The PDK used here is ASAP7 with modified .lib files: the timing, capacitance and power values were changed, while the .lef, .gds and wire RC files are unchanged. All results below are for the modified .lib, and differ from what the original PDK gives.

File: src/rtl/bb_glb_ctrl.sv
// rtl/bb_glb_ctrl.sv - baseband global control registers, TE start pulse and level IRQ (optional INT_COALESCE_EN)
module bb_glb_ctrl #(
    parameter int NUM_INT = 8,
    parameter int CNT_W   = 10,
    parameter int COAL_W  = 4
) (
    input  logic               clk,
    input  logic               rst_b,
    input  logic               host_cs,
    input  logic               host_rd,
    input  logic               host_wr,
    input  logic [4:0]         host_addr,
    input  logic [31:0]        host_d4wt,
    output logic [31:0]        host_d4rd,
    input  logic               te_running,
    input  logic               te_over,
    input  logic               te_ready,
    input  logic [NUM_INT-4:0] ext_event,
    output logic               te_enable,
    output logic               te_start,
    output logic [NUM_INT-1:0] int_flag,
    output logic               irq
);

    localparam logic [4:0] A_ENABLE   = 5'd0;
    localparam logic [4:0] A_START    = 5'd1;
    localparam logic [4:0] A_MEAS_NUM = 5'd2;
    localparam logic [4:0] A_MEAS_CNT = 5'd3;
    localparam logic [4:0] A_INT_FLAG = 5'd4;
    localparam logic [4:0] A_REQ_CNT  = 5'd5;
    localparam logic [4:0] A_INT_MASK = 5'd6;
    localparam logic [4:0] A_COALESCE = 5'd7;

    logic               wr_en;
    logic               rd_en;
    logic [CNT_W-1:0]   meas_number;
    logic [CNT_W-1:0]   meas_count;
    logic [CNT_W-1:0]   request_count;
    logic [CNT_W-1:0]   meas_inc;
    logic               meas_hit;
    logic [NUM_INT-1:0] int_mask;
    logic [NUM_INT-1:0] flag_set;
    logic [NUM_INT-1:0] flag_clr;
    logic               set_data_ready;
    logic               te_over_d;
    logic               auto_start;
    logic               cpu_start;
    logic [31:0]        coal_rd;
    logic [31:0]        rd_val;
    logic               unused_wdata;

    assign wr_en    = host_cs & host_wr;
    assign rd_en    = host_cs & host_rd;
    assign meas_inc = meas_count + CNT_W'(1);
    assign meas_hit = (meas_inc == meas_number);

    // Not every write-data bit lands in a register for every parameter set.
    assign unused_wdata = ^host_d4wt;

`ifdef INT_COALESCE_EN
    logic [COAL_W-1:0] coal_th;
    logic [COAL_W-1:0] coal_cnt;
    logic [COAL_W-1:0] coal_inc;
    logic              coal_ev;

    assign coal_ev        = te_over & te_ready;
    assign coal_inc       = coal_cnt + COAL_W'(1);
    assign set_data_ready = coal_ev & ((coal_th <= COAL_W'(1)) | (coal_inc == coal_th));
    assign coal_rd        = 32'(coal_th);

    // Coalescing threshold and event counter; a threshold write restarts the count.
    always_ff @(posedge clk or negedge rst_b) begin
        if (!rst_b) begin
            coal_th  <= '0;
            coal_cnt <= '0;
        end else if (wr_en && host_addr == A_COALESCE) begin
            coal_th  <= host_d4wt[COAL_W-1:0];
            coal_cnt <= '0;
        end else if (coal_ev) begin
            coal_cnt <= set_data_ready ? '0 : coal_inc;
        end
    end
`else
    logic [COAL_W-1:0] unused_coal;

    assign unused_coal    = '0;
    assign set_data_ready = te_over & te_ready;
    assign coal_rd        = '0;
`endif

    // Flags are evaluated on the counter values before this cycle's update.
    assign flag_set = {ext_event,
                       te_over & (request_count == CNT_W'(1)),
                       te_over & meas_hit,
                       set_data_ready};
    assign flag_clr = (wr_en && host_addr == A_INT_FLAG) ? host_d4wt[NUM_INT+7:8] : '0;

    assign auto_start = te_over_d & te_enable & ~(|int_flag[2:0]);
    assign cpu_start  = wr_en & (host_addr == A_START) & host_d4wt[0] & ~te_running;

    // Read-data mux; unmapped addresses and unused bits read as zero.
    always_comb begin
        rd_val = '0;
        case (host_addr)
            A_ENABLE:   rd_val[8] = te_enable;
            A_START:    rd_val[0] = te_running;
            A_MEAS_NUM: rd_val[CNT_W-1:0] = meas_number;
            A_MEAS_CNT: rd_val[CNT_W-1:0] = meas_count;
            A_INT_FLAG: rd_val[NUM_INT+7:8] = int_flag;
            A_REQ_CNT:  rd_val[CNT_W-1:0] = request_count;
            A_INT_MASK: rd_val[NUM_INT+7:8] = int_mask;
            A_COALESCE: rd_val = coal_rd;
            default:    rd_val = '0;
        endcase
    end

    // Registered read data, zero whenever no read is in progress.
    always_ff @(posedge clk or negedge rst_b) begin
        if (!rst_b) begin
            host_d4rd <= '0;
        end else begin
            host_d4rd <= rd_en ? rd_val : '0;
        end
    end

    // Plain host read/write registers.
    always_ff @(posedge clk or negedge rst_b) begin
        if (!rst_b) begin
            te_enable   <= 1'b0;
            meas_number <= '0;
            int_mask    <= '0;
        end else if (wr_en) begin
            if (host_addr == A_ENABLE)   te_enable   <= host_d4wt[8];
            if (host_addr == A_MEAS_NUM) meas_number <= host_d4wt[CNT_W-1:0];
            if (host_addr == A_INT_MASK) int_mask    <= host_d4wt[NUM_INT+7:8];
        end
    end

    // Measurement counter: wraps to 0 on a meas_number hit, host write wins.
    always_ff @(posedge clk or negedge rst_b) begin
        if (!rst_b) begin
            meas_count <= '0;
        end else if (wr_en && host_addr == A_MEAS_CNT) begin
            meas_count <= host_d4wt[CNT_W-1:0];
        end else if (te_over) begin
            meas_count <= meas_hit ? '0 : meas_inc;
        end
    end

    // Request counter: counts down to 0 and holds there, host write wins.
    always_ff @(posedge clk or negedge rst_b) begin
        if (!rst_b) begin
            request_count <= '0;
        end else if (wr_en && host_addr == A_REQ_CNT) begin
            request_count <= host_d4wt[CNT_W-1:0];
        end else if (te_over && request_count != '0) begin
            request_count <= request_count - CNT_W'(1);
        end
    end

    // Sticky flags: W1C clear, with a same-cycle set taking precedence.
    always_ff @(posedge clk or negedge rst_b) begin
        if (!rst_b) begin
            int_flag <= '0;
        end else begin
            int_flag <= (int_flag & ~flag_clr) | flag_set;
        end
    end

    // TE start pulse from auto-restart or host start; both merge into one pulse.
    always_ff @(posedge clk or negedge rst_b) begin
        if (!rst_b) begin
            te_over_d <= 1'b0;
            te_start  <= 1'b0;
        end else begin
            te_over_d <= te_over;
            te_start  <= auto_start | cpu_start;
        end
    end

    // Level interrupt, one cycle behind the flags.
    always_ff @(posedge clk or negedge rst_b) begin
        if (!rst_b) begin
            irq <= 1'b0;
        end else begin
            irq <= |(int_flag & int_mask);
        end
    end

endmodule

File: config.mk
export PLATFORM = asap7
export DESIGN_NAME = bb_glb_ctrl
export DESIGN_NICKNAME = d
export VERILOG_FILES = /design/src/rtl/bb_glb_ctrl.sv
export SDC_FILE = /design/constraint.sdc
export NUM_CORES = 1
export LEC_CHECK = 0
export BC_NLDM_LIB_FILES = /design/modified/asap7sc7p5t_AO_RVT_FF_nldm_211120.lib /design/modified/asap7sc7p5t_INVBUF_RVT_FF_nldm_220122.lib /design/modified/asap7sc7p5t_OA_RVT_FF_nldm_211120.lib /design/modified/asap7sc7p5t_SIMPLE_RVT_FF_nldm_211120.lib /design/modified/asap7sc7p5t_SEQ_RVT_FF_nldm_220123.lib
export BUFFER_PORTS_ARGS = -buffer_cell BUFx2_ASAP7_75t_R
export CORE_ASPECT_RATIO = 0.8
export CORE_MARGIN = 2
export CORE_UTILIZATION = 60
export CORNER = BC
export DETAILED_ROUTE_END_ITERATION = 6
export PLACE_DENSITY = 0.92
export SLEW_MARGIN = 30
export SYNTH_ARGS = -nofsm -noshare
export SYNTH_HDL_FRONTEND = slang
export SYNTH_SLANG_ARGS = --single-unit
export TNS_END_PERCENT = 1
File: constraint.sdc
# times in ps, capacitances in fF
create_clock -name clk -period 470 [get_ports clk]
set_input_delay 47 -clock clk [delete_from_list [all_inputs] [get_ports clk]]
set_output_delay 47 -clock clk [all_outputs]
set_load 2 [all_outputs]
File: asap7_excerpts/config.mk
# Excerpt of asap7/config.mk
# A value set with ?= is a default, which the design's own settings replace.
export DONT_USE_CELLS          = *x1p*_ASAP7* *xp*_ASAP7*
export DONT_USE_CELLS          += SDF* ICG*
export PLACE_DENSITY ?= 0.60
export MIN_ROUTING_LAYER       ?= M2
export MIN_CLK_ROUTING_LAYER   ?= M4
export MAX_ROUTING_LAYER       ?= M7
File: asap7_excerpts/tech.lef
# Excerpt of asap7/lef/asap7_tech_1x_201209.lef
LAYER M2
  TYPE ROUTING ;
  DIRECTION HORIZONTAL ;
  WIDTH 0.018 ;
  PITCH 0.045 0.036 ;
END M2
LAYER M3
  TYPE ROUTING ;
  DIRECTION VERTICAL ;
  PITCH 0.036 ;
  WIDTH 0.018 ;
END M3
LAYER M4
  TYPE ROUTING ;
  DIRECTION HORIZONTAL ;
  PITCH 0.048 ;
  WIDTH 0.024 ;
END M4
LAYER M5
  TYPE ROUTING ;
  DIRECTION VERTICAL ;
  PITCH 0.048 ;
  WIDTH 0.024 ;
END M5
LAYER M6
  TYPE ROUTING ;
  DIRECTION HORIZONTAL ;
  PITCH 0.064 ;
  WIDTH 0.032 ;
END M6
LAYER M7
  TYPE ROUTING ;
  DIRECTION VERTICAL ;
  PITCH 0.064 ;
  WIDTH 0.032 ;
  TYPE ROUTING ;
  DIRECTION VERTICAL ;
END M7
# Excerpt of asap7/lef/asap7sc7p5t_28_R_1x_220121a.lef
SITE asap7sc7p5t
  CLASS CORE ;
  SIZE 0.054 BY 0.270 ;
END asap7sc7p5t
File: asap7_excerpts/setRC.tcl
# Excerpt of asap7/setRC.tcl
# kohm/um and fF/um, for estimates until the routed wires are extracted.
set_layer_rc -layer M2 -resistance 4.62311E-02 -capacitance 1.84542E-01
set_layer_rc -layer M3 -resistance 3.63251E-02 -capacitance 1.53955E-01
set_layer_rc -layer M4 -resistance 2.03083E-02 -capacitance 1.89434E-01
set_layer_rc -layer M5 -resistance 1.93005E-02 -capacitance 1.71593E-01
set_layer_rc -layer M6 -resistance 1.18619E-02 -capacitance 1.76146E-01
set_layer_rc -layer M7 -resistance 1.25311E-02 -capacitance 1.47030E-01
set_wire_rc -signal -resistance 3.23151E-02 -capacitance 1.73323E-01
set_wire_rc -clock -resistance 5.13971E-02 -capacitance 1.44549E-01
File: asap7_excerpts/modified/cells.lib
/* modified .lib: these are not the original PDK's values */
/* Excerpt of the modified library that the flow read. Cells: for some kinds of gate, the type with
   the most total area after synthesis of the first run. It also covers part of the worst setup path
   after synthesis of the first run. Some of that path's arcs have their delay table, with only the
   index points near the path's slews and loads. Of an arc's conditions, only those that set its
   delay on the path are kept. The other tables are samples, cut to their first index points. Units
   and nominal conditions, the same in each file, are given once. Other cells, attributes and tables
   are omitted. */
/* /design/modified/asap7sc7p5t_AO_RVT_FF_nldm_211120.lib (modified) */
library (asap7sc7p5t_AO_RVT_FF_nldm_211120) {
  delay_model : table_lookup;
  capacitive_load_unit (1,ff);
  leakage_power_unit : "1pW";
  time_unit : "1ps";
  voltage_unit : "1V";
  nom_voltage : 0.77;
  lu_table_template (delay_template_7x7_x1) {
    variable_1 : input_net_transition;
    variable_2 : total_output_net_capacitance;
  }
  power_lut_template (power_template_7x7_x1) {
    variable_1 : input_transition_time;
    variable_2 : total_output_net_capacitance;
  }
  cell (AO21x1_ASAP7_75t_R) {
    area : 0.08748;
    leakage_power () {
      value : 204.218;
    }
    pin (Y) {
      direction : output;
      function : "(A1 * A2) + (B)";
      internal_power () {
        related_pin : "B";
        when : "(!A1 * !A2)";
        rise_power (power_template_7x7_x1) {
          index_1 ("5, 10, 20");
          index_2 ("0.72, 1.44, 2.88");
          values ( \
            "0.118335, 0.123902, 0.12873", \
            "0.112653, 0.117234, 0.122231", \
            "0.109326, 0.113478, 0.118756" \
          );
        }
      }
    }
    pin (A1) {
      direction : input;
      capacitance : 0.570407;
    }
    pin (A2) {
      direction : input;
      capacitance : 0.583439;
    }
    pin (B) {
      direction : input;
      capacitance : 0.583706;
    }
  }
  cell (AO22x1_ASAP7_75t_R) {
    area : 0.13122;
    pin (Y) {
      direction : output;
      function : "(A1 * A2) + (B1 * B2)";
      timing () {
        related_pin : "A2";
        timing_sense : positive_unate;
        timing_type : combinational;
        when : "(A1 * !B1 * B2)";
        cell_fall (delay_template_7x7_x1) {
          index_1 ("10, 20");
          index_2 ("0.72, 1.44, 2.88");
          values ( \
            "15.7689, 17.745, 21.1179", \
            "17.6272, 19.5987, 22.9596" \
          );
        }
      }
    }
    pin (A1) {
      direction : input;
      capacitance : 0.381911;
    }
    pin (A2) {
      direction : input;
      capacitance : 0.415006;
    }
    pin (B1) {
      direction : input;
      capacitance : 0.404327;
    }
    pin (B2) {
      direction : input;
      capacitance : 0.428839;
    }
  }
}
/* /design/modified/asap7sc7p5t_INVBUF_RVT_FF_nldm_220122.lib (modified) */
library (asap7sc7p5t_INVBUF_RVT_FF_nldm_211120) {
  lu_table_template (delay_template_7x7_x1) {
    variable_1 : input_net_transition;
    variable_2 : total_output_net_capacitance;
  }
  cell (BUFx2_ASAP7_75t_R) {
    area : 0.0729;
    leakage_power () {
      value : 137.426;
    }
    pin (Y) {
      direction : output;
      function : "A";
      timing () {
        related_pin : "A";
        timing_sense : positive_unate;
        timing_type : combinational;
        cell_rise (delay_template_7x7_x1) {
          index_1 ("5, 10, 20");
          index_2 ("1.44, 2.88, 5.76");
          values ( \
            "11.0364, 13.0254, 16.5523", \
            "12.3625, 14.3464, 17.8755", \
            "14.7126, 16.6842, 20.2043" \
          );
        }
      }
    }
    pin (A) {
      direction : input;
      capacitance : 0.450093;
    }
  }
  cell (INVx1_ASAP7_75t_R) {
    area : 0.04374;
    leakage_power () {
      value : 65.2324;
    }
    pin (Y) {
      direction : output;
      function : "!A";
      timing () {
        related_pin : "A";
        timing_sense : negative_unate;
        timing_type : combinational;
        cell_rise (delay_template_7x7_x1) {
          index_1 ("5, 10, 20");
          index_2 ("0.72, 1.44, 2.88");
          values ( \
            "3.34624, 4.6186, 7.11009", \
            "4.2985, 5.70207, 8.18233", \
            "5.64612, 7.51049, 10.4483" \
          );
        }
      }
    }
    pin (A) {
      direction : input;
      capacitance : 0.499113;
    }
  }
}
/* /design/modified/asap7sc7p5t_OA_RVT_FF_nldm_211120.lib (modified) */
library (asap7sc7p5t_OA_RVT_FF_nldm_211120) {
  lu_table_template (delay_template_7x7_x1) {
    variable_1 : input_net_transition;
    variable_2 : total_output_net_capacitance;
  }
  cell (OA211x2_ASAP7_75t_R) {
    area : 0.11664;
    pin (Y) {
      direction : output;
      function : "(A1 * B * C) + (A2 * B * C)";
      timing () {
        related_pin : "C";
        timing_sense : positive_unate;
        timing_type : combinational;
        when : "(A1 * A2 * B)";
        cell_fall (delay_template_7x7_x1) {
          index_1 ("5, 10, 20");
          index_2 ("1.44, 2.88, 5.76");
          values ( \
            "20.9006, 23.137, 26.6901", \
            "22.0764, 24.323, 27.8859", \
            "24.6025, 26.8529, 30.4042" \
          );
        }
      }
    }
    pin (A1) {
      direction : input;
      capacitance : 0.454579;
    }
    pin (A2) {
      direction : input;
      capacitance : 0.479152;
    }
    pin (B) {
      direction : input;
      capacitance : 0.367094;
    }
    pin (C) {
      direction : input;
      capacitance : 0.375699;
    }
  }
  cell (OA21x2_ASAP7_75t_R) {
    area : 0.10206;
    leakage_power () {
      value : 159.831;
    }
    pin (Y) {
      direction : output;
      function : "(A1 * B) + (A2 * B)";
    }
    pin (A1) {
      direction : input;
      capacitance : 0.51942;
    }
    pin (A2) {
      direction : input;
      capacitance : 0.544732;
    }
    pin (B) {
      direction : input;
      capacitance : 0.53451;
    }
  }
  cell (OAI22x1_ASAP7_75t_R) {
    area : 0.1458;
    pin (Y) {
      direction : output;
      function : "(!A1 * !A2) + (!B1 * !B2)";
      timing () {
        related_pin : "B1";
        timing_sense : negative_unate;
        timing_type : combinational;
        when : "(A1 * A2 * !B2)";
        cell_rise (delay_template_7x7_x1) {
          index_1 ("5, 10, 20");
          index_2 ("0.72, 1.44, 2.88");
          values ( \
            "6.99098, 8.43019, 11.2856", \
            "7.89558, 9.34256, 12.2127", \
            "9.4586, 11.0613, 13.9995" \
          );
        }
      }
    }
    pin (A1) {
      direction : input;
      capacitance : 1.00602;
    }
    pin (A2) {
      direction : input;
      capacitance : 1.12156;
    }
    pin (B1) {
      direction : input;
      capacitance : 0.927688;
    }
    pin (B2) {
      direction : input;
      capacitance : 1.04938;
    }
  }
}
/* /design/modified/asap7sc7p5t_SIMPLE_RVT_FF_nldm_211120.lib (modified) */
library (asap7sc7p5t_SIMPLE_RVT_FF_nldm_250407) {
  lu_table_template (delay_template_7x7) {
    variable_1 : input_net_transition;
    variable_2 : total_output_net_capacitance;
  }
  power_lut_template (power_template_7x7) {
    variable_1 : input_transition_time;
    variable_2 : total_output_net_capacitance;
  }
  cell (AND3x1_ASAP7_75t_R) {
    area : 0.08748;
    cell_leakage_power : 136.058;
    leakage_power () {
      value : 136.058;
    }
    pin (Y) {
      direction : output;
      function : "(A * B * C)";
      timing () {
        related_pin : "A";
        timing_sense : positive_unate;
        timing_type : combinational;
        cell_rise (delay_template_7x7) {
          index_1 ("5, 10, 20");
          index_2 ("0.72, 1.44, 2.88");
          values ( \
            "10.4224, 12.1163, 15.0087", \
            "11.2533, 12.9377, 15.8257", \
            "12.9003, 14.5936, 17.4907" \
          );
        }
      }
    }
    pin (A) {
      direction : input;
      capacitance : 0.516124;
    }
    pin (B) {
      direction : input;
      capacitance : 0.483833;
    }
    pin (C) {
      direction : input;
      capacitance : 0.509879;
    }
  }
  cell (NAND2x1_ASAP7_75t_R) {
    area : 0.08748;
    cell_leakage_power : 197.162;
    leakage_power () {
      value : 197.162;
    }
    pin (Y) {
      direction : output;
      function : "(!A) + (!B)";
      timing () {
        related_pin : "A";
        timing_sense : negative_unate;
        timing_type : combinational;
        cell_rise (delay_template_7x7) {
          index_1 ("5, 10");
          index_2 ("0.72, 1.44, 2.88");
          values ( \
            "5.66111, 7.12276, 9.96399", \
            "6.85761, 8.32799, 11.1886" \
          );
        }
      }
      internal_power () {
        related_pin : "B";
        rise_power (power_template_7x7) {
          index_1 ("5, 10");
          index_2 ("0.72, 1.44, 2.88");
          values ( \
            "0.414387, 0.453059, 0.488443", \
            "0.377946, 0.411498, 0.450523" \
          );
        }
      }
    }
    pin (A) {
      direction : input;
      capacitance : 1.06819;
    }
    pin (B) {
      direction : input;
      capacitance : 1.06974;
    }
  }
  cell (NOR2x1_ASAP7_75t_R) {
    area : 0.08748;
    cell_leakage_power : 83.9474;
    leakage_power () {
      value : 83.9474;
    }
    pin (Y) {
      direction : output;
      function : "(!A * !B)";
      timing () {
        related_pin : "A";
        timing_sense : negative_unate;
        timing_type : combinational;
        cell_rise (delay_template_7x7) {
          index_1 ("5, 10, 20");
          index_2 ("0.72, 1.44");
          values ( \
            "5.69748, 7.28375", \
            "6.72087, 8.35777", \
            "8.03932, 9.99096" \
          );
        }
      }
    }
    pin (A) {
      direction : input;
      capacitance : 0.969602;
    }
    pin (B) {
      direction : input;
      capacitance : 0.982729;
    }
  }
  cell (OR3x1_ASAP7_75t_R) {
    area : 0.08748;
    cell_leakage_power : 107.754;
    leakage_power () {
      value : 107.754;
    }
    pin (Y) {
      direction : output;
      function : "(A) + (B) + (C)";
    }
    pin (A) {
      direction : input;
      capacitance : 0.660232;
    }
    pin (B) {
      direction : input;
      capacitance : 0.619319;
    }
    pin (C) {
      direction : input;
      capacitance : 0.652731;
    }
  }
  cell (OR3x4_ASAP7_75t_R) {
    area : 0.13122;
    pin (Y) {
      direction : output;
      function : "(A) + (B) + (C)";
      timing () {
        related_pin : "C";
        timing_sense : positive_unate;
        timing_type : combinational;
        cell_fall (delay_template_7x7) {
          index_1 ("10, 20");
          index_2 ("2.88, 5.76");
          values ( \
            "27.3829, 30.0239", \
            "28.695, 31.336" \
          );
        }
      }
    }
    pin (A) {
      direction : input;
      capacitance : 0.660991;
    }
    pin (B) {
      direction : input;
      capacitance : 0.619443;
    }
    pin (C) {
      direction : input;
      capacitance : 0.648697;
    }
  }
  cell (TIEHIx1_ASAP7_75t_R) {
    area : 0.04374;
    cell_leakage_power : 1.4097;
    leakage_power () {
      value : 1.4097;
    }
    pin (H) {
      direction : output;
      function : "1";
    }
  }
  cell (XOR2x2_ASAP7_75t_R) {
    area : 0.16038;
    cell_leakage_power : 458.965;
    leakage_power () {
      value : 458.965;
    }
    pin (Y) {
      direction : output;
      function : "(A * !B) + (!A * B)";
      timing () {
        related_pin : "A";
        timing_sense : positive_unate;
        timing_type : combinational;
        when : "!B";
        cell_fall (delay_template_7x7) {
          index_1 ("20, 40");
          index_2 ("1.44, 2.88");
          values ( \
            "27.226, 30.1977", \
            "33.4786, 36.542" \
          );
        }
      }
    }
    pin (A) {
      direction : input;
      capacitance : 0.91616;
    }
    pin (B) {
      direction : input;
      capacitance : 0.995201;
    }
  }
}
/* /design/modified/asap7sc7p5t_SEQ_RVT_FF_nldm_220123.lib (modified) */
library (asap7sc7p5t_SEQ_RVT_FF_nldm_220123) {
  lu_table_template (delay_template_7x7) {
    variable_1 : input_net_transition;
    variable_2 : total_output_net_capacitance;
  }
  power_lut_template (passive_power_template_7x1) {
    variable_1 : input_transition_time;
  }
  cell (DFFASRHQNx1_ASAP7_75t_R) {
    area : 0.37908;
    leakage_power () {
      value : 339.394;
    }
    pin (QN) {
      direction : output;
      function : "IQN";
      timing () {
        related_pin : "CLK";
        timing_sense : non_unate;
        timing_type : rising_edge;
        cell_fall (delay_template_7x7) {
          index_1 ("5, 10");
          index_2 ("2.88, 5.76");
          values ( \
            "57.9782, 69.9235", \
            "59.8852, 71.8269" \
          );
        }
      }
    }
    pin (CLK) {
      direction : input;
      capacitance : 0.503152;
      internal_power () {
        when : "(!D * !RESETN * !SETN * !QN)";
        rise_power (passive_power_template_7x1) {
          index_1 ("5, 10");
          values ( \
            "0.4014, 0.395592" \
          );
        }
      }
    }
    pin (D) {
      direction : input;
      capacitance : 0.623429;
    }
    pin (RESETN) {
      direction : input;
      capacitance : 0.802909;
    }
    pin (SETN) {
      direction : input;
      capacitance : 1.16446;
    }
    ff (IQN,IQNN) {
      clear : "!SETN";
      clocked_on : "CLK";
      next_state : "!D";
      preset : "!RESETN";
    }
  }
}
(results with the modified .lib)
# ---- After elaboration in Yosys (flattened, before gate mapping)
# Cells that the tools add are included.
dict set report op_classes {
  addsub 2
  mul 0
  div_mod_pow 0
  n_lt_le_gt_ge 0
  n_eq_ne 8
  n_shift 0
  mux 12
  n_bitwise 17
  n_reduce_logical 13
}
# operator count
set ops {}
lappend ops {{$mux 10} 5}
lappend ops {{$pmux 7 s3} 1}
lappend ops {{$and 8x8->8} 2}
lappend ops {{$mux 16} 1}
lappend ops {{$eq 5x3->1 const B} 3}
lappend ops {{$pmux 6 s2} 1}
lappend ops {{$add 10x1->10 const B} 1}
lappend ops {{$and 1x1->1} 10}
lappend ops {{$eq 10x1->1 const B} 1}
lappend ops {{$eq 10x10->1} 1}
lappend ops {{$eq 5x2->1 const B} 2}
lappend ops {{$reduce_bool 10->1} 1}
lappend ops {{$sub 10x1->10 const B} 1}
lappend ops {{$mux 8} 1}
lappend ops {{$not 8->8} 1}
lappend ops {{$or 8x8->8} 1}
lappend ops {{$reduce_or 8->1} 1}
lappend ops {{$pmux 1 s6} 1}
lappend ops {{$reduce_and 2->1} 3}
lappend ops {{$eq 5x1->1 const B} 1}
lappend ops {{$logic_not 5->1} 1}
lappend ops {{$pmux 1 s5} 1}
lappend ops {{$logic_and 1x1->1} 4}
lappend ops {{$pmux 1 s4} 1}
lappend ops {{other kinds (4)} 6}
dict set report totals {
  regBits 66
  latch_bits 0
  mem_bits_rw 0
  romBits 0
  in_bits 50
  output_inout_bits 43
  wordCells 62
  memories 0
}

# ---- Longest topological paths before layout
# Gate-level depths: netlist of the first run.
dict set report logic_depth {
  ltp_word 6
  depth_mapped 9
  mapped_depth_nobuf 7
}

# ---- Worst setup path after synthesis of the first run
# No wires, ideal clock.
dict set report synth_timing {
  kind {reg-to-reg}
  from {reg meas_count[4]}
  to {reg meas_count[8]}
  setup_time_ps 18.6
  arrival_ps 184.6
  t_required_ps 451.4
  setup_slack_ps 266.8
  stages_incl_launch_ff 7
  n_path_buf 0
  synth_period_minus_slack_ps 203.2
  cell_sequence {DFFASRHQNx1 XOR2x2 OR3x4 OA211x2 AO22x1 OA211x2 OAI22x1}
}
dict set report synth_between {
  elab_chain_cells 5
}
# element line_no
set synth_rtl {}
lappend synth_rtl {{start, declared} 37} ;# logic [CNT_W-1:0] meas_count;
lappend synth_rtl {{start signal, assigned} 144} ;# meas_count <= host_d4wt[CNT_W-1:0];
lappend synth_rtl {{start signal, assigned} 146} ;# meas_count <= meas_hit ? '0 : meas_inc;
lappend synth_rtl {{$add 10x1->10 *} 54} ;# assign meas_inc = meas_count + CNT_W'(1);
lappend synth_rtl {{$eq 10x10->1} 55} ;# assign meas_hit = (meas_inc == meas_number);
lappend synth_rtl {{$mux 10 *} 146}
lappend synth_rtl {{$mux 10 *} 145} ;# end else if (te_over) begin
lappend synth_rtl {{$mux 10 *} 143} ;# end else if (wr_en && host_addr == A_MEAS_CNT) begin
# Every way passes the cells marked *; elsewhere a longest branch is shown, timed or not. The select of a mux whose other input is x is not followed.
# A chain may end at the register's enable or synchronous reset.

# ---- Worst setup path after layout of the first run
dict set report layout_timing {
  from {reg meas_count[2]}
  to {reg meas_count[1]}
}
dict set report layout_between {
  elab_chain_cells 5
}
# element line_no
set layout_rtl {}
lappend layout_rtl {{$add 10x1->10} 54}
lappend layout_rtl {{$eq 10x10->1} 55}
lappend layout_rtl {{$mux 10} 146}
lappend layout_rtl {{$mux 10} 145}
lappend layout_rtl {{$mux 10} 143}
# No other way between the ends. The select of a mux whose other input is x is not followed.

# ---- Use of the excerpt's cells after synthesis of the first run
# lib_cell count total_area_um2
set synth_cells_by_type {}
lappend synth_cells_by_type {DFFASRHQNx1 66 25.019}
lappend synth_cells_by_type {AO21x1 33 2.887}
lappend synth_cells_by_type {NAND2x1 33 2.887}
lappend synth_cells_by_type {NOR2x1 30 2.624}
lappend synth_cells_by_type {BUFx2 34 2.479}
lappend synth_cells_by_type {INVx1 52 2.274}
lappend synth_cells_by_type {OA21x2 22 2.245}
lappend synth_cells_by_type {XOR2x2 10 1.604}
lappend synth_cells_by_type {OR3x1 13 1.137}
lappend synth_cells_by_type {AND3x1 11 0.962}
lappend synth_cells_by_type {OA211x2 8 0.933}
lappend synth_cells_by_type {OAI22x1 5 0.729}
lappend synth_cells_by_type {OR3x4 3 0.394}
lappend synth_cells_by_type {AO22x1 1 0.131}
lappend synth_cells_by_type {TIEHIx1 1 0.044}
lappend synth_cells_by_type {{other types (27)} 89 11.883}
lappend synth_cells_by_type {{all cells} 411 58.233}

# ---- Cell delays on the worst setup path before layout of the first run
# No wires, ideal clock.
dict set report synth_launch {
  kind {reg-to-reg}
  launch_clock_arrival_ps 0.0
}
# lib_cell pins edge_in_out in_slew_ps fanout output_load_fF cell_delay_ps
set synth_path_arcs {}
lappend synth_path_arcs {DFFASRHQNx1 CLK->QN rise->fall 0.0 5 3.62 59.1}
lappend synth_path_arcs {XOR2x2 A->Y fall->fall 37.6 2 1.72 33.3}
lappend synth_path_arcs {OR3x4 C->Y fall->fall 11.5 1 0.37 25.3}
lappend synth_path_arcs {OA211x2 C->Y fall->fall 8.2 2 3.12 24.2}
lappend synth_path_arcs {AO22x1 A2->Y fall->fall 11.9 1 0.37 15.2}
lappend synth_path_arcs {OA211x2 C->Y fall->fall 5.5 1 0.93 20.2}
lappend synth_path_arcs {OAI22x1 B1->Y fall->rise 7.7 1 0.62 7.3}
dict set report synth_path_end {
  arrival_ps 184.6
  t_required_ps 451.4
  setup_slack_ps 266.8
}

(results with the modified .lib)
==> metrics.txt, run 1 <==
Syn Std Cell Area slightly below 60 um^2; crit end category register; first-pass GRT wire length between 1500 and 2000 um; Worst Setup EP meas_count[1]$_DFFE_PN0P_; Top FF cell, synth DFFASRHQNx1; H-tree depth 3; DRT M2 WL between 300 and 400 um; setup bufs post-CTS 0; slowest cell on the critical path DFFASRHQNx1; sequential area share after synthesis 0.430; Leak 0.0667 uW; via count around 4,200; CP Max Fanout 11; final net count 570; post-synth top area share 0.430; R2R Path End meas_count[1]$_DFFE_PN0P_; ys async rst share 1.00; HPWL Detailed between 900 and 1000 um; post-route insts no fill a little under 600; min Tclk post-route between 200 and 250 ps; CTS tree built; Routed M3 length 583 um; Critical Path Max Stage Delay 73 ps; Vias per Instance slightly above 7; antenna viol nets, final 0; reg-to-reg slack, setup 224 ps; Clock Skews roughly 2.6 ps; final setup fails 0; die area just under 200 um^2; final core occ 0.704; GRT Total Usage 0.0763; CTS buffer count 9; cell taking the most area after synthesis DFFASRHQNx1; final WL roughly 1200 um; syn_area_per_cell roughly 0.14 um^2; PD cells about 11,000 nW/um^2; GP Congestion between 0.5 and 0.6; outcome finished clean; Clock transition at path regs ~16 ps; Startpoint Class register; port buffer count 60; Distinct cells, synth between 40 and 50; VDD IR max about 4700 uV; Final Hold Viols 0; fmax between 4 and 5 GHz; Die Width roughly 15 um; synth top area cells DFFASRHQNx1 (43%), AO21x1 (5.0%), NAND2x1 (5.0%); CTS root buf BUFx4; Resized cells post-CTS 0; Cell Rows 32; Worst Setup SP meas_count[2]$_DFFE_PN0P_; DR iter-0 viols approximately 120; Arrival @ worst endpoint roughly 270 ps; reg2reg path depth 7; Rel. slew slack 0.403; Num Clock Sinks between 60 and 70; pin count of the biggest net entering global routing 67; core area 94.7 um^2; count of final max-slew check failures 0; M4 routed WL 195 um; post-route DRC violation count 0; Starting Density 0.615; WHS ~11 ps; die height about 13 um; Area Growth Syn to Fin 14.4%; Hold Path Stages 2; IO Pins 93; share of layout cells above drive strength 1 0.303; global route overflow 0; Setup CP Type reg2reg; worst-path cell chain OR5x1 -> OR3x2 -> XNOR2x1 -> AND5x2 -> NAND3x2 -> OA211x2 -> AO21x2; RSZ-0062 raised after global routing false; placed insts around 570; Overall Power about 740 uW; Hold Buf Count CTS 0; maxcap violations 0; yosys warns 1; vias in the first global route roughly 3,700; Tightest Hold Check Type in2reg; TNS Setup 0 ps; crit share post-route 0.523; Clock Latency Late Sink a little under 40 ps; Routed WL per cell around 2.1 um; FF-to-FF Start meas_count[2]$_DFFE_PN0P_; Synth Instances just over 400; ant diodes 0; Least-Margin Pin Slew ~190 ps; synthesized flop and latch total 66; Req. time, crit path around 490 ps; DRT Pass-1 Iters 5; CTS max path bufs 2
==> worst min path at each step <==
stage	endpoint	startpoint	slack, ps
6_report	int_flag[6]$_DFF_PN0_	ext_event[3]	11
5_1_grt	int_flag[3]$_DFF_PN0_	ext_event[0]	9
4_1_cts	int_flag[4]$_DFF_PN0_	ext_event[1]	11
3_5_place_dp	te_start$_DFF_PN0_	te_over_d$_DFF_PN0_	39
3_3_place_gp	te_start$_DFF_PN0_	te_over_d$_DFF_PN0_	39
2_1_floorplan	host_d4rd[0]$_DFF_PN0_	rst_b	26
==> critical path, delay by kind of cell, from the launching register on <==
| family | cells | cell delay [ps] |
|---|---|---|
| DFF | 1 | 73 |
| AOI/OAI and AO/OA | 2 | 27 |
| and+or+nand+nor | 4 | 105 |
| xor gates and xnor gates | 1 | 18 |
==> layer usage <==
layer / up-vias / GRT usage / share of wire
M4: 68 / 0.0278 / 0.16
M7: - / 0 / 0
M5: 8 / 0.0258 / 0.049
M2: 2158 / 0.174 / 0.31
M3: 407 / 0.146 / 0.47
M1: 1512 / - / -
M6: 0 / 0 / 0.0033
==> Yosys cell counts (all sizes together), types with 2 or more instances <==
cell / instances
NAND2: 33
OR5: 6
OAI22: 5
BUF: 42
OA222: 7
OR3: 18
OR4: 7
AO21: 34
DFFASRHQN: 66
NAND3: 2
OAI21: 6
AND3: 11
XNOR2: 9
NOR2: 30
INV: 52
AO221: 3
AND2: 4
XOR2: 12
AND5: 3
OA21: 22
OR2: 4
AND4: 7
AOI21: 3
NOR3: 2
OA22: 11
OA211: 8
==> registers in the layout, summed over array words and instances (netlist names) <==
register and flops:
host_d4rd 16, meas_number 10, meas_count 10, int_flag 8, te_enable 1, te_over_d 1
irq 1, request_count 10, te_start 1, int_mask 8
==> power breakdown <==
group / internal [uW] / leakage [uW] / switching (uW)
Combinational: 153 / 0.0505 / 85.7
Clock: 87.4 / 0.00243 / 81.7
Sequential: 270 / 0.0139 / 58.1
Total: 510 / 0.0667 / 225
==> area by class of cell <==
type,instances,area [um^2]
Timing Repair Buffer,60,4.37
Tap cell,64,1.87
Tie cell,82,3.59
Multi-Input combinational cell,249,27.3
Clock buffer,10,1.24
Fill cell,436,28.1
Clock inverter,6,0.962
Sequential cell,66,25.0
Inverter,52,2.27
==> kinds of logic after synthesis <==
family / synth area share
DFF: 0.430
other: 0.00150
xor gates and xnor gates: 0.0586
buffers and inverters: 0.0996
and+or+nand+nor: 0.213
AOI/OAI and AO/OA: 0.198
==> layout by cell type (no fill, tap or decap), types with 4 or more instances in the layout <==
cell and n:
DFFASRHQNx1 66, TIEHIx1 66, BUFx2 60, INVx1 53
NAND2x1 33, AO21x1 33, NOR2x1 30, OA21x2 22
TIELOx1 16, OR3x1 13, AND3x1 11, OA22x2 11
XOR2x2 10, BUFx4 9, XNOR2x2 8, OA211x2 8
OA222x2 7, OR4x1 6, AND4x1 6, OR5x1 6
OAI21x1 6, OAI22x1 5, AND2x2 4
==> per-stage QoR <==
stage                     instance area [um^2]  worst slack [ps]
after floorplan                           61.7               267
after CTS                                 66.6               229
final                                     66.6               224
after detailed placement                  64.4               231
after global routing                      66.6               222
after global placement                    64.4               233
Note: power is estimated with default switching activity, not from simulation.
==> inputs of run 2 (changes only) <==
--- a/config.mk
+++ b/config.mk
@@ -5,14 +5,15 @@
 export SDC_FILE = /design/constraint.sdc
 export NUM_CORES = 1
 export LEC_CHECK = 0
+export ABC_AREA = 1
 export BC_NLDM_LIB_FILES = /design/modified/asap7sc7p5t_AO_RVT_FF_nldm_211120.lib /design/modified/asap7sc7p5t_INVBUF_RVT_FF_nldm_220122.lib /design/modified/asap7sc7p5t_OA_RVT_FF_nldm_211120.lib /design/modified/asap7sc7p5t_SIMPLE_RVT_FF_nldm_211120.lib /design/modified/asap7sc7p5t_SEQ_RVT_FF_nldm_220123.lib
 export BUFFER_PORTS_ARGS = -buffer_cell BUFx2_ASAP7_75t_R
 export CORE_ASPECT_RATIO = 0.8
 export CORE_MARGIN = 2
-export CORE_UTILIZATION = 60
+export CORE_UTILIZATION = 52
 export CORNER = BC
 export DETAILED_ROUTE_END_ITERATION = 6
-export PLACE_DENSITY = 0.92
+export PLACE_DENSITY = 0.84
 export SLEW_MARGIN = 30
 export SYNTH_ARGS = -nofsm -noshare
 export SYNTH_HDL_FRONTEND = slang
==> constraint.sdc (replaced) <==
# times in ps, capacitances in fF
create_clock -name clk -period 220 [get_ports clk]
set_input_delay 22 -clock clk [delete_from_list [all_inputs] [get_ports clk]]
set_output_delay 22 -clock clk [all_outputs]
set_load 2 [all_outputs]
(results with the modified .lib)
==> run 2 against run 1 <==
  * Clock skew rose by 0.22 ps
  * Combinational power rose to 3.2 times the previous value
  * Cell area rose by 19%
  * Register-to-register slack got worse by 210 ps
  * Area after synthesis rose by 11%
  * Global-route usage rose by 0.65 points
  * Synthesized cell count rose by 26%
  * Clock-buffer cell count rose by 1
  * Sequential cell count did not move
  * Setup slack got worse by 210 ps
==> metrics.txt, run 2 <==
synthesized flop and latch total 66 (unchanged); first-pass GRT wire length 2450 um (+27%); Num Clock Sinks 66 (unchanged); final WL 1540 um (+26%); synth top area cells DFFASRHQNx1 (39%), INVx1 (7.5%), AO21x1 (6.4%); Top FF cell, synth DFFASRHQNx1; ys async rst share 1.00 (unchanged); DRT M2 WL 493 um (+28%); DR iter-0 viols 119 (+1.7%); CTS root buf BUFx4; Starting Density 0.537 (-0.0776); post-synth top area share 0.387 (-0.0422); Setup CP Type reg2reg; crit share post-route 0.933 (+0.410); Least-Margin Pin Slew 65.8 ps (-125 ps); die area 230 um^2 (+20%); Distinct cells, synth 35 (-17%); final core occ 0.659 (-0.0448); min Tclk post-route 205 ps (-40.6 ps); Leak 0.0845 uW (+27%); Cell Rows 36 (+13%); Routed M3 length 731 um (+25%); H-tree depth 3 (unchanged); vias in the first global route 4,761 (+27%); WHS 1.71 ps (-8.85 ps); share of layout cells above drive strength 1 0.270 (-0.0331); M4 routed WL 234 um (+20%); setup bufs post-CTS 0 (unchanged); outcome finished clean; Rel. slew slack 0.794 (+0.391); Clock Skews 2.79 ps (+0.218 ps); GRT Total Usage 0.0828 (+0.00653); commonest non-fill, non-tap cells in the layout INVx1 (111), BUFx2 (111), DFFASRHQNx1 (66), TIEHIx1 (66), AO21x1 (47); RSZ-0062 raised after global routing false; Die Width 16.5 um (+9.6%); CTS max path bufs 2 (unchanged); Tightest Hold Check Type in2reg; max reg flops 16 (unchanged); syn_area_per_cell 0.125 um^2 (-12%); IO Pins 93 (unchanged); HPWL Detailed 1160 um (+25%); GP Congestion 0.574 (-2.7%); synth cell count leaders INVx1 (111), DFFASRHQNx1 (66), AO21x1 (47); antenna viol nets, final 0 (unchanged); Largest Register host_d4rd; crit end category register; count leader, synth INVx1; PnR worst setup slack 14.8 ps (-209 ps); Area Growth Syn to Fin 22.6%; core area 120 um^2 (+27%); DRT Pass-1 Iters 4 (-1); count of final max-slew check failures 0 (unchanged); ant diodes 0 (unchanged); maxcap violations 0 (unchanged); Routed WL per cell 2.01 um (-3.8%); Clock transition at path regs 17 ps (about the same); sequential area share after synthesis 0.387 (-0.0422); Hold Buf Count CTS 51 (+51); Final Hold Viols 0 (unchanged); pin count of the biggest net entering global routing 20 (-70%); Arrival @ worst endpoint 229 ps (-39 ps); Req. time, crit path 244 ps (-248 ps); yosys warns 1 (unchanged); post-route DRC violation count 0 (unchanged); CTS buffer count 9 (unchanged); PD cells 23,200 nW/um^2 (+110%); Syn Std Cell Area 64.6 um^2 (+11%); Resized cells post-CTS 0 (unchanged); die height 14.0 um (+9.0%); Vias per Instance 6.81 (-3.5%); final setup fails 0 (unchanged); TNS Setup 0 ps (unchanged); cell taking the most area after synthesis DFFASRHQNx1; Synth Instances 516 (+26%); global route overflow 0 (unchanged); port buffer count 60 (unchanged); CTS tree built; Startpoint Class register; fmax 4.87 GHz (+20%); VDD IR max 6650 uV (+42%); final net count 742 (+30%); CP Max Fanout 10 (-1); Clock Latency Late Sink 41 ps (about the same); pre-CTS WS 19.7 ps (-212 ps); via count 5,235 (+26%)
==> run 2: cell families (layout without fill, tap and decap cells) <==
logic type	after synthesis	after routing	synth area share
AOI/OAI and AO/OA	130	130	0.220
xor gates and xnor gates	2	2	0.00497
buffers and inverters	147	248	0.119
DFF	66	66	0.387
other	2	82	0.00135
and+or+nand+nor	169	169	0.267
==> run 2: path summary, 6_finish.rpt <==
path                       slack, ps                           end                       from  cells after the start
max in group asynchronous        162         int_flag[0]$_DFF_PN0_                      rst_b                      5
min in group asynchronous          7         int_flag[4]$_DFF_PN0_                      rst_b                      4
setup reg to reg                  15     meas_count[4]$_DFFE_PN0P_  meas_count[1]$_DFFE_PN0P_                     10
hold reg to reg                   47            te_start$_DFF_PN0_        te_over_d$_DFF_PN0_                      2
hold / removal                     2  request_count[9]$_DFFE_PN0P_               host_d4wt[9]                      3
setup / recovery                  15     meas_count[4]$_DFFE_PN0P_  meas_count[1]$_DFFE_PN0P_                     10
==> run 2: stage by stage <==
stage / power [uW] / std cells / instance area [um^2]
final: 1840 / 769 / 79.2
after global routing: 1900 / 769 / 79.2
after CTS: 1830 / 769 / 79.2
after detailed placement: 1390 / 702 / 72.5
after global placement: 1380 / 702 / 72.5
after floorplan: 1300 / 596 / 68.1
==> run 2: report_power, final <==
part | internal, uW | switching, uW | total, uW | leakage [uW]
Clock | 239 | 189 | 428 | 0.00309
Combinational | 358 | 408 | 766 | 0.0683
Sequential | 560 | 84.6 | 645 | 0.0131
Total | 1160 | 682 | 1840 | 0.0845
==> run 2: metal layers <==
layer	vias up	part of all wire	track usage
M7	-	0	0
M6	0	0.0026	0
M5	6	0.052	0.0271
M4	78	0.15	0.0317
M3	481	0.47	0.162
M2	2741	0.32	0.185
M1	1929	-	-
==> run 2: area by class of cell <==
class,instances,area [um^2]
well taps,72,2.10
tie cells,82,3.59
clock buffers,11,1.56
multi-input cells,301,31.8
flip-flops and latches,66,25.0
inverters,113,4.97
fillers,570,41.0
clock inverters,5,1.39
repair buffers,119,8.79
==> run 2: worst max-delay path: stages, from the launching register on <==
cell	delay (ps)
DFFASRHQNx1	70
NOR2x2	19
AND3x1	25
NAND2x2	10
NAND2x2	8
NAND2x1	5
NAND2x1	8
INVx2	5
NAND2x2	15
OAI21x1	10
NAND2x2	6
==> inputs of run 3 (changes only) <==
--- a/config.mk
+++ b/config.mk
@@ -7,9 +7,9 @@
 export LEC_CHECK = 0
 export ABC_AREA = 1
 export BC_NLDM_LIB_FILES = /design/modified/asap7sc7p5t_AO_RVT_FF_nldm_211120.lib /design/modified/asap7sc7p5t_INVBUF_RVT_FF_nldm_220122.lib /design/modified/asap7sc7p5t_OA_RVT_FF_nldm_211120.lib /design/modified/asap7sc7p5t_SIMPLE_RVT_FF_nldm_211120.lib /design/modified/asap7sc7p5t_SEQ_RVT_FF_nldm_220123.lib
-export BUFFER_PORTS_ARGS = -buffer_cell BUFx2_ASAP7_75t_R
+export BUFFER_PORTS_ARGS = -buffer_cell BUFx4_ASAP7_75t_R
 export CORE_ASPECT_RATIO = 0.8
-export CORE_MARGIN = 2
+export CORE_MARGIN = 1.5
 export CORE_UTILIZATION = 52
 export CORNER = BC
 export DETAILED_ROUTE_END_ITERATION = 6
@@ -18,4 +18,4 @@
 export SYNTH_ARGS = -nofsm -noshare
 export SYNTH_HDL_FRONTEND = slang
 export SYNTH_SLANG_ARGS = --single-unit
-export TNS_END_PERCENT = 1
+export TNS_END_PERCENT = 50
(results with the modified .lib)
==> run 3 against run 2 <==
  * Clock skew increased by 0.39 ps
  * Clock power increased by 11%
  * Sequential power about the same
  * Setup slack improved by 2.9 ps
  * Non-clock buffer count decreased by 14
  * Critical endpoint is now meas_count[3]$_DFFE_PN0P_
  * Largest cell class unchanged
  * Largest power group unchanged
==> metrics.txt, run 3 (synthesis gave the netlist of run 2 again) <==
outcome finished clean; pre-CTS WS 23.0 ps (+3.22 ps); Startpoint Class register; Tightest Hold Check Type in2reg; via count 5,149 (-1.6%); GRT Total Usage 0.0910 (+0.00819); FF-to-FF Start meas_count[1]$_DFFE_PN0P_; Req. time, crit path 244 ps (about the same); CTS tree built; placed insts 700 (-0.28%); HP Start host_d4wt[11]; crit share post-route 0.919 (-0.0134); Final Hold Viols 0 (unchanged); cell mode on critical path NAND2x2; antenna viol nets, final 0 (unchanged); Setup CP Type reg2reg; CTS buffer count 9 (unchanged); vias in the first global route 4,713 (-1.0%); final setup fails 0 (unchanged); Routed WL per cell 1.97 um (-1.7%); HPWL Detailed 1120 um (-3.2%); Vias per Instance 6.82 (+0.18%); CTS root buf BUFx4; Cell Rows 36 (unchanged); Resized cells post-CTS 0 (unchanged); crit end category register; Largest Register host_d4rd; min Tclk post-route 202 ps (-2.94 ps); fmax 4.94 GHz (+1.5%); commonest non-fill, non-tap cells in the layout INVx1 (111), BUFx4 (69), DFFASRHQNx1 (66), TIEHIx1 (66), AO21x1 (47); global route overflow 0 (unchanged); most common cell after layout, fill and taps aside INVx1; DR iter-0 viols 139 (+17%); VDD IR max 7100 uV (+6.8%); Worst Setup SP meas_count[1]$_DFFE_PN0P_; Area Growth Syn to Fin 23.9%; post-route DRC violation count 0 (unchanged); die area 200 um^2 (-13%); die height 13.0 um (-7.2%); share of layout cells above drive strength 1 0.255 (-0.0150); max reg flops 16 (unchanged); GP Congestion 0.551 (-4.2%); post-route cell area 80.0 um^2 (+0.99%); CP Max Fanout 10 (unchanged); final net count 728 (-1.9%); DRT Pass-1 Iters 6 (+2); first-pass GRT wire length 2350 um (-4.0%); RSZ-0062 raised after global routing false; Clock Skews 3.17 ps (+0.386 ps); core area 121 um^2 (+0.44%); IO Pins 93 (unchanged); Num Clock Sinks 66 (unchanged); count of final max-slew check failures 0 (unchanged); post-route insts no fill 755 (-1.8%); Clock transition at path regs 17 ps (about the same); Clock Latency Late Sink 40 ps (about the same); Rel. slew slack 0.603 (-0.192); pin count of the biggest net entering global routing 60 (+200%); DP Area 74.1 um^2 (+2.2%); Critical Path Max Stage Delay 70 ps (about the same); ant diodes 0 (unchanged); Least-Margin Pin Slew 127 ps (+61.3 ps); fillers 595 (+4.4%); slowest cell on the critical path DFFASRHQNx1; port buffer count 60 (unchanged); PnR worst setup slack 17.7 ps (+2.94 ps); Arrival @ worst endpoint 227 ps (-2 ps); maxcap violations 0 (unchanged); H-tree depth 3 (unchanged); final WL 1490 um (-3.5%); Starting Density 0.535 (-0.00233); PD cells 23,700 nW/um^2 (+2.2%); TNS Setup 0 ps (unchanged); Leak 0.0877 uW (+3.8%); worst-path cell chain NOR2x2 -> AND3x1 -> NAND2x2 -> NAND2x2 -> NAND2x1 -> NAND2x1 -> INVx2 -> NAND2x2 -> OAI21x1 -> NAND2x2; CTS max path bufs 2 (unchanged); Die Width 15.5 um (-6.1%)
run 3: cell types whose count changed in the layout (fill, tap and decap cells not counted), sizes merged:
cell,before,now
BUF,130,117
CKINVDC,4,3
run 3: timing repair:
action | CTS | global route
setup buffers | 0 | 0
hold endpoints to repair | 89 | 0
setup endpoints to repair | 0 | 0
hold buffers | 39 | 0
run 3: path summary, 6_finish.rpt:
kind	end	slack (ps)	cells past startpoint
worst max-delay path	meas_count[3]$_DFFE_PN0P_	18	10
worst min-delay path	int_mask[3]$_DFFE_PN0P_	1	3
worst max register to register	meas_count[3]$_DFFE_PN0P_	18	10
worst min register to register	te_start$_DFF_PN0_	45	2
max in group asynchronous	meas_count[3]$_DFFE_PN0P_	171	4
min in group asynchronous	meas_number[2]$_DFFE_PN0P_	2	3
run 3: through the flow:
| step | util | hold slack (ps) | power (uW) |
|---|---|---|---|
| 2_1_floorplan | - | 1.04 | 1300 |
| 3_3_place_gp | 0.614 | 32.4 | 1400 |
| 3_5_place_dp | 0.614 | 32.6 | 1410 |
| 4_1_cts | 0.663 | 1.66 | 1890 |
| 5_1_grt | 0.663 | 0.0961 | 1950 |
| 6_report | 0.663 | 1.17 | 1900 |
run 3: area by class of cell:
cell class                 count  area (um^2)  area share
clock inverter                 4         1.15      0.0144
tie                           82         3.59      0.0448
timing repair buffer         105         9.49       0.119
sequential                    66         25.0       0.313
inverter                     113         4.97      0.0622
clock buffer                  12         1.88      0.0235
multi-input combinational    301         31.8       0.397
tap                           72         2.10      0.0262
run 3: report_power, final:
part	total, uW	leakage (uW)	switching [uW]	internal [uW]
registers	644	0.0131	83.5	560
clock network	475	0.00349	189	286
logic	780	0.0712	410	369
run 3: worst max-delay path, delay by kind of cell, from the launching register on:
family,cells,cell delay (ps)
AO/OA/AOI/OAI,1,10
buffers and inverters,1,5
flip-flops,1,70
AND/OR/NAND/NOR,8,95
run 3: layer usage:
metal  global-route usage  routed length, um  vias to the layer above
M5                 0.0245                 57                        0
M6                      0                  0                        0
M1                      -                  -                     1901
M7                      0                  0                        -
M3                  0.181                712                      495
M4                 0.0253                221                       71
M2                  0.214                499                     2682
